$ cat config.mk
export PLATFORM = ihp-sg13g2
export DESIGN_NAME = emg_beacon_rx_flat
export DESIGN_NICKNAME = d
export VERILOG_FILES = /design/src/rtl/emg_beacon_pkg.sv /design/src/rtl/emg_beacon_rx_if.sv /design/src/rtl/emg_frame_deserializer.sv /design/src/rtl/emg_beacon_rx.sv /design/src/flat_wrapper.sv
export SDC_FILE = /design/constraint.sdc
export NUM_CORES = 1
export LEC_CHECK = 0
export BUFFER_PORTS_ARGS = -buffer_cell sg13g2_buf_2
export CAP_MARGIN = 15
export CELL_PAD_IN_SITES_DETAIL_PLACEMENT = 1
export CELL_PAD_IN_SITES_GLOBAL_PLACEMENT = 2
export CORE_ASPECT_RATIO = 1.5
export CORE_MARGIN = 24
export CORE_UTILIZATION = 35
export DETAILED_ROUTE_END_ITERATION = 12
export PLACE_DENSITY = 0.87
export SLEW_MARGIN = 30
export SYNTH_ARGS = -nofsm -noshare
export SYNTH_HDL_FRONTEND = slang
export SYNTH_SLANG_ARGS = --single-unit
$ cat constraint.sdc
create_clock -name clk -period 1.5 [get_ports clk]
set_clock_uncertainty 0.1 [all_clocks]
set_input_delay 0.225 -clock clk [delete_from_list [all_inputs] [get_ports clk]]
set_output_delay 0.225 -clock clk [all_outputs]
set_load 0.05 [all_outputs]
$ cat src/rtl/emg_beacon_pkg.sv
// Shared widths, RX state encoding and helpers for the emergency beacon receiver.
package emg_beacon_pkg;

    localparam int LANE_W     = 3;
    localparam int HOLD_W     = 4;
    localparam int FRAME_BITS = 9;
    localparam int LEFT_W     = 7;
    localparam int LANES      = 1 << LANE_W;

    typedef enum logic [1:0] {
        IDLE,
        LANE,
        HOLD,
        PARITY
    } rx_state_t;

    function automatic logic [LEFT_W-1:0] hold_cycles(input logic [HOLD_W-1:0] hold,
                                                      input int scale);
        return LEFT_W'(hold) * LEFT_W'(scale);
    endfunction

    function automatic logic [LANES-1:0] lane_onehot(input logic [LANE_W-1:0] lane);
        return LANES'(1) << lane;
    endfunction

endpackage

$ cat src/rtl/emg_beacon_rx_if.sv
// Beacon bit stream in, emergency request out; master = radio front end side, slave = receiver.
interface emg_beacon_rx_if;

    logic                             bitValid;
    logic                             bitData;
    logic                             emgSignal;
    logic [emg_beacon_pkg::LANES-1:0] emgLane;
    logic [emg_beacon_pkg::LEFT_W-1:0] holdLeft;
    logic                             frameErr;
    logic                             dropped;

    modport master (
        output bitValid, bitData,
        input  emgSignal, emgLane, holdLeft, frameErr, dropped
    );

    modport slave (
        input  bitValid, bitData,
        output emgSignal, emgLane, holdLeft, frameErr, dropped
    );

endinterface

$ cat src/rtl/emg_frame_deserializer.sv
// Serial beacon frame receiver: start bit, lane, hold, even parity, with inter-bit timeout.
//
// state  | meaning
// IDLE   | waiting for a start bit (bitData=1); zero bits are ignored
// LANE   | collecting the 3 lane bits
// HOLD   | collecting the 4 hold bits
// PARITY | waiting for the parity bit; frame_valid is combinational on its accept cycle
module emg_frame_deserializer
    import emg_beacon_pkg::*;
#(
    parameter int BIT_TIMEOUT = 8
) (
    input  logic              clk,
    input  logic              rst,
    input  logic              bit_valid,
    input  logic              bit_data,
    output logic              frame_valid,
    output logic [LANE_W-1:0] lane,
    output logic [HOLD_W-1:0] hold,
    output logic              frame_err
);

    localparam int SR_W  = FRAME_BITS - 2;
    localparam int GAP_W = (BIT_TIMEOUT > 1) ? $clog2(BIT_TIMEOUT) : 1;
    localparam logic [GAP_W-1:0] GAP_LOAD = GAP_W'(BIT_TIMEOUT - 1);

    if (BIT_TIMEOUT < 1) begin : g_bad_timeout
        $error("BIT_TIMEOUT must be at least 1");
    end

    rx_state_t         state, state_nxt;
    logic [1:0]        cnt, cnt_nxt;
    logic [SR_W-1:0]   sr, sr_nxt;
    logic [GAP_W-1:0]  gap, gap_nxt;
    logic              err_nxt;

    always_ff @(posedge clk or negedge rst) begin
        if (!rst) begin
            state     <= IDLE;
            cnt       <= '0;
            sr        <= '0;
            gap       <= '0;
            frame_err <= 1'b0;
        end else begin
            state     <= state_nxt;
            cnt       <= cnt_nxt;
            sr        <= sr_nxt;
            gap       <= gap_nxt;
            frame_err <= err_nxt;
        end
    end

    // Gap is a down-counter reloaded on every accepted bit; expiring at zero
    // means BIT_TIMEOUT idle cycles have elapsed since the last bit.
    always_comb begin
        state_nxt   = state;
        cnt_nxt     = cnt;
        sr_nxt      = sr;
        gap_nxt     = gap;
        err_nxt     = 1'b0;
        frame_valid = 1'b0;
        case (state)
            IDLE: begin
                if (bit_valid && bit_data) begin
                    state_nxt = LANE;
                    cnt_nxt   = '0;
                    gap_nxt   = GAP_LOAD;
                end
            end
            default: begin
                if (bit_valid) begin
                    gap_nxt = GAP_LOAD;
                    cnt_nxt = cnt + 2'd1;
                    if (state == PARITY) begin
                        state_nxt = IDLE;
                        if (^{sr, bit_data}) err_nxt = 1'b1;
                        else                 frame_valid = 1'b1;
                    end else begin
                        sr_nxt = {sr[SR_W-2:0], bit_data};
                        if (state == LANE && cnt == 2'd2) begin
                            state_nxt = HOLD;
                            cnt_nxt   = '0;
                        end
                        if (state == HOLD && cnt == 2'd3) begin
                            state_nxt = PARITY;
                            cnt_nxt   = '0;
                        end
                    end
                end else if (gap == '0) begin
                    state_nxt = IDLE;
                    err_nxt   = 1'b1;
                end else begin
                    gap_nxt = gap - GAP_W'(1);
                end
            end
        endcase
    end

    assign lane = sr[SR_W-1 -: LANE_W];
    assign hold = sr[HOLD_W-1:0];

endmodule

$ cat src/rtl/emg_beacon_rx.sv
// Emergency beacon receiver: turns validated frames into a timed one-hot lane request.
// Define EMG_QUEUE_EN to hold one different-lane request pending until the active one ends.
module emg_beacon_rx
    import emg_beacon_pkg::*;
#(
    parameter int HOLD_SCALE  = 4,
    parameter int BIT_TIMEOUT = 8
) (
    input  logic          clk,
    input  logic          rst,
    emg_beacon_rx_if.slave bus
);

    if (HOLD_SCALE < 1 || HOLD_SCALE * 15 > 127) begin : g_bad_hold_scale
        $error("HOLD_SCALE must be in 1..8 so hold*HOLD_SCALE fits in holdLeft");
    end

    logic              frame_valid;
    logic [LANE_W-1:0] f_lane;
    logic [HOLD_W-1:0] f_hold;
    logic              frame_err;

    emg_frame_deserializer #(
        .BIT_TIMEOUT(BIT_TIMEOUT)
    ) u_deser (
        .clk        (clk),
        .rst        (rst),
        .bit_valid  (bus.bitValid),
        .bit_data   (bus.bitData),
        .frame_valid(frame_valid),
        .lane       (f_lane),
        .hold       (f_hold),
        .frame_err  (frame_err)
    );

    logic              active, active_nxt;
    logic [LANES-1:0]  lane_oh, lane_nxt;
    logic [LEFT_W-1:0] left, left_nxt;
    logic              drop, drop_nxt;
    logic              live, expiring, load, release_req;
    logic [LANE_W-1:0] load_lane;
    logic [HOLD_W-1:0] load_hold;

`ifdef EMG_QUEUE_EN
    logic              pend_valid, pend_valid_nxt;
    logic [LANE_W-1:0] pend_lane, pend_lane_nxt;
    logic [HOLD_W-1:0] pend_hold, pend_hold_nxt;

    always_ff @(posedge clk or negedge rst) begin
        if (!rst) begin
            pend_valid <= 1'b0;
            pend_lane  <= '0;
            pend_hold  <= '0;
        end else begin
            pend_valid <= pend_valid_nxt;
            pend_lane  <= pend_lane_nxt;
            pend_hold  <= pend_hold_nxt;
        end
    end
`endif

    always_ff @(posedge clk or negedge rst) begin
        if (!rst) begin
            active  <= 1'b0;
            lane_oh <= '0;
            left    <= '0;
            drop    <= 1'b0;
        end else begin
            active  <= active_nxt;
            lane_oh <= lane_nxt;
            left    <= left_nxt;
            drop    <= drop_nxt;
        end
    end

    // A request on its last cycle counts as already finished, so any frame
    // arriving then is handled as if the receiver were inactive.
    always_comb begin
        expiring    = active && (left == LEFT_W'(1));
        live        = active && !expiring;
        load        = 1'b0;
        load_lane   = f_lane;
        load_hold   = f_hold;
        release_req = expiring;
        drop_nxt    = 1'b0;
`ifdef EMG_QUEUE_EN
        pend_valid_nxt = pend_valid;
        pend_lane_nxt  = pend_lane;
        pend_hold_nxt  = pend_hold;
`endif
        if (frame_valid) begin
            if (live && lane_onehot(f_lane) == lane_oh) begin
                if (f_hold != '0) load = 1'b1;
                else              release_req = 1'b1;
            end else if (live) begin
`ifdef EMG_QUEUE_EN
                if (f_hold == '0 || pend_valid) drop_nxt = 1'b1;
                if (f_hold != '0) begin
                    pend_valid_nxt = 1'b1;
                    pend_lane_nxt  = f_lane;
                    pend_hold_nxt  = f_hold;
                end
`else
                drop_nxt = 1'b1;
`endif
            end else if (f_hold != '0) begin
                load = 1'b1;
            end
        end
`ifdef EMG_QUEUE_EN
        if (!load && release_req && pend_valid) begin
            load           = 1'b1;
            load_lane      = pend_lane;
            load_hold      = pend_hold;
            pend_valid_nxt = 1'b0;
        end
`endif

        active_nxt = active;
        lane_nxt   = lane_oh;
        left_nxt   = left;
        if (load) begin
            active_nxt = 1'b1;
            lane_nxt   = lane_onehot(load_lane);
            left_nxt   = hold_cycles(load_hold, HOLD_SCALE);
        end else if (release_req) begin
            active_nxt = 1'b0;
            lane_nxt   = '0;
            left_nxt   = '0;
        end else if (active) begin
            left_nxt = left - LEFT_W'(1);
        end
    end

    assign bus.emgSignal = active;
    assign bus.emgLane   = lane_oh;
    assign bus.holdLeft  = left;
    assign bus.frameErr  = frame_err;
    assign bus.dropped   = drop;

endmodule

$ cat src/flat_wrapper.sv
// flat-port wrapper written by rule: the top's interface ports become plain ports
module emg_beacon_rx_flat import emg_beacon_pkg::*;
#(
    parameter int HOLD_SCALE  = 4,
    parameter int BIT_TIMEOUT = 8
)
  (clk, rst, bus_bitValid, bus_bitData, bus_emgSignal, bus_emgLane, bus_holdLeft, bus_frameErr, bus_dropped);
  emg_beacon_rx_if bus_i ();
  input  logic clk;
  input  logic rst;
  input wire logic [$bits(bus_i.bitValid)-1:0] bus_bitValid;
  input wire logic [$bits(bus_i.bitData)-1:0] bus_bitData;
  output wire logic [$bits(bus_i.emgSignal)-1:0] bus_emgSignal;
  output wire logic [$bits(bus_i.emgLane)-1:0] bus_emgLane;
  output wire logic [$bits(bus_i.holdLeft)-1:0] bus_holdLeft;
  output wire logic [$bits(bus_i.frameErr)-1:0] bus_frameErr;
  output wire logic [$bits(bus_i.dropped)-1:0] bus_dropped;
  assign bus_i.bitValid = bus_bitValid;
  assign bus_i.bitData = bus_bitData;
  assign bus_emgSignal = bus_i.emgSignal;
  assign bus_emgLane = bus_i.emgLane;
  assign bus_holdLeft = bus_i.holdLeft;
  assign bus_frameErr = bus_i.frameErr;
  assign bus_dropped = bus_i.dropped;
  emg_beacon_rx #(.HOLD_SCALE(HOLD_SCALE), .BIT_TIMEOUT(BIT_TIMEOUT)) u_core (.clk(clk), .rst(rst), .bus(bus_i));
endmodule
==> impl_metrics.yaml <==
outcome:
  status: "finished, violations left"
  violations: "setup timing"
power_and_ir_drop:
  internal_power_w: 0.00285
  switching_share_pct: 35.1
  share_comb_of_total_power_pct: 47.0
  p_total_w: 0.00439
  sequentialPowerShare_pct: 41.8
  peakVddDrop_mv: 11.3
  pwr_density_cell_nw_per_um2: 1080
  switchingPower_w: 0.00154
  clock_power_share_pct: 11.2
  cellLeakagePower_nw: 290
final_layout:
  num-nets-final: 290
  syn_to_final_growth_pct: 24.9
  final_util_pct: 45.7
  fin_cells: 291
  drive_above_1_share_pct: 18.2
  antennaDiodeCount: 0
logic_synthesis:
  synth.distinct_cells: 28
  syn_area_per_cell_um2: 16.2
  yosysWarningCount: 1
  yosysSeqAreaShare_pct: 48.0
  ys_ff_latch: 32
  synthesis.instances: 202
  netlist_area_um2: 3270
  synth_nets: 206
route:
  num_vias: 1687
  dr.pass1.iters: 4
  drtAntennaViolNets: 0
  routed_wl_um: 7070
  via_per_inst: 5.80
  drt_iter0_drc: 115
  wl_per_cell_um: 24.3
  drc: 0
grt:
  grt-ovfl-total: 0
  antenna_found_initial: 0
  grt_first_pass_wirelength_um: 11300
  grt.total_usage_pct: 4.83
  grt_pass1_vias: 1763
  grt_max_degree: 9
timing:
  fin_crit_ns: 1.60
  relSlewSlack_pct: 88.0
  hold_viol: 0
  drv_fanout: 0
  finalMaxSlewViolations: 0
  fin_crit_sh_pct: 107
  whs_ns: 0.117
  rsz0062_at_grt: "yes"
  setup_violations: 15
  tightest_slew_ns: 0.300
  max_freq_mhz: 626
  setup_ws_ns: -0.0981
clocking:
  cts_made_buffers: 9
  cts_hold_buffers: 0
  cts_htree_levels: 3
  numClockSinks: 32
  cts.clk_slew.worst_paths_ns: 0.04
  cts_tree: "built"
  clk_path_buf_depth: 2
  clock_latency_ns: 0.23
  cts_root_buffer: "buf_4"
job:
  drv_cap: 0
place:
  place_congestion: 0.495
  port_buffers: 21
  dp_hpwl_um: 5030
  dp_cells: 259
critical_path:
  cp-end-kind: "flip-flop"
  critical_path.max_fanout: 8
  reg2reg_slack_ns: -0.1
  start_kind: "flip-flop"
  worstSetupPathType: "reg -> reg"
  cp.arrival_ns: 1.61
  cp_data_required_time_ns: 1.51
floorplanning:
  row_count: 30
  die_h_um: 166
  coreArea_um2: 8930
  nWellTaps: 0
  dieArea_um2: 21100
  ios: 22
  start_util_pct: 36.6
  fp.dieW_um: 127
worst_hold_path:
  hold_path.class: "in -> reg"
==> cell usage after synthesis <==
master | number | area share (%)
buf_4 | 1 | 0.44
buf_8 | 2 | 1.4
nand2_1 | 18 | 4.0
nor2b_1 | 3 | 0.83
xor2_1 | 1 | 0.44
or4_1 | 1 | 0.44
nor4_2 | 1 | 0.67
o21ai_1 | 23 | 6.4
buf_1 | 4 | 0.89
nor3_1 | 4 | 1.1
dfrbpq_1 | 32 | 48
or2_1 | 7 | 1.9
nand3_1 | 11 | 3.1
mux2_1 | 10 | 5.6
a221oi_1 | 4 | 1.8
a21o_1 | 1 | 0.39
buf_2 | 1 | 0.28
inv_1 | 10 | 1.7
xnor2_1 | 9 | 4.0
nand3b_1 | 2 | 0.78
nor2_1 | 15 | 3.3
or3_1 | 2 | 0.78
nor4_1 | 2 | 0.67
a22oi_1 | 6 | 2.0
a21oi_1 | 10 | 2.8
nand2b_1 | 17 | 4.7
and3_1 | 2 | 0.78
and2_1 | 3 | 0.83
==> area by class of cell <==
type,count,area (µm²)
Sequential cell,32,1590
Fill cell,666,4850
Multi-Input combinational cell,152,1560
Timing Repair Buffer,81,695
Inverter,10,54.4
Clock buffer,16,181
==> power by group through the flow <==
stage / Sequential [W] / Combinational (W) / Clock (W)
after floorplan: 0.00202 / 0.00109 / 0
after global placement: 0.00183 / 0.00178 / 0
after detailed placement: 0.00184 / 0.00182 / 0
after CTS: 0.00184 / 0.00196 / 0.000500
after global routing: 0.00188 / 0.00227 / 0.000545
final: 0.00184 / 0.00206 / 0.000494
==> what timing repair did <==
action,in CTS,in global routing
setup buffers,14,5
setup endpoints to repair,15,16
gates resized for setup,6,5
pin swaps,8,4
==> stage by stage <==
stage	cell area (µm²)	setup TNS (ns)	worst slack, ns
floorplan	3280	-0.326	-0.0501
global placement	3700	-1.03	-0.158
detailed placement	3700	-1.56	-0.183
CTS	4020	-0.0431	-0.0146
global route	4080	-2.38	-0.188
finish	4080	-1.07	-0.0981
==> registers in the layout (all words and copies together), names as in the netlist <==
name	flops
u_core.bus.emgLane	8
u_core.bus.holdLeft	7
u_core.u_deser.sr	7
u_core.u_deser.gap	3
u_core.u_deser.cnt	2
u_core.u_deser.state	2
u_core.bus.dropped	1
u_core.bus.emgSignal	1
u_core.u_deser.frame_err	1
==> worst max-delay path, cell delays in order (launching register included) <==
cell	delay, ns
dfrbpq_2	0.23
or2_1	0.12
mux2_1	0.12
mux2_1	0.12
or4_1	0.21
a221oi_1	0.24
buf_2	0.15
buf_8	0.08
nand2b_1	0.06
o21ai_1	0.04
==> layer usage <==
metal | GRT usage (%) | wire length (µm) | vias to the layer above
Metal5 | 0 | 28 | -
Metal2 | 13.2 | 4250 | 767
Metal3 | 6.67 | 2710 | 15
Metal4 | 0.0860 | 84 | 2
Metal1 | - | - | 903
==> path summary, 6_finish.rpt <==
kind,start,endpoint,cells after the start
hold / removal,bus_bitValid,u_core.u_deser.gap[2],3
max in group asynchronous,rst,u_core.bus.emgLane[1],2
hold reg to reg,u_core.bus.emgLane[5],u_core.bus.emgLane[5],2
min in group asynchronous,rst,u_core.u_deser.state[0],1
setup reg to reg,u_core.u_deser.sr[5],u_core.bus.emgLane[0],9
setup / recovery,u_core.u_deser.sr[5],u_core.bus.emgLane[0],9
==> cell usage in the layout (no fill, tap or decap), types with 2 or more instances in the layout <==
cell type   n
nor2b_1     3
buf_4      11
inv_1      10
nor2_1     14
dfrbpq_1   22
a22oi_1     6
nand3b_1    2
a21oi_1     9
o21ai_1    23
or2_1       7
nand2_1    17
and3_1      2
buf_1      59
buf_2      24
xnor2_1     9
or3_1       2
nand3_1    11
mux2_1     10
nor3_1      4
buf_8       3
nand2b_1   16
nor4_1      2
a221oi_1    4
dfrbpq_2   10
and2_1      3
==> kinds of logic (layout without fill, tap and decap cells) <==
group	Yosys count	after routing	synth area share (%)
buffers and inverters	18	107	4.72
multiplexers	10	10	5.56
flip-flops	32	32	48.0
AO/OA/AOI/OAI	44	44	13.3
AND/OR/NAND/NOR	88	88	23.9
XOR/XNOR	10	10	4.44
Note: power is estimated with default switching activity, not from simulation.
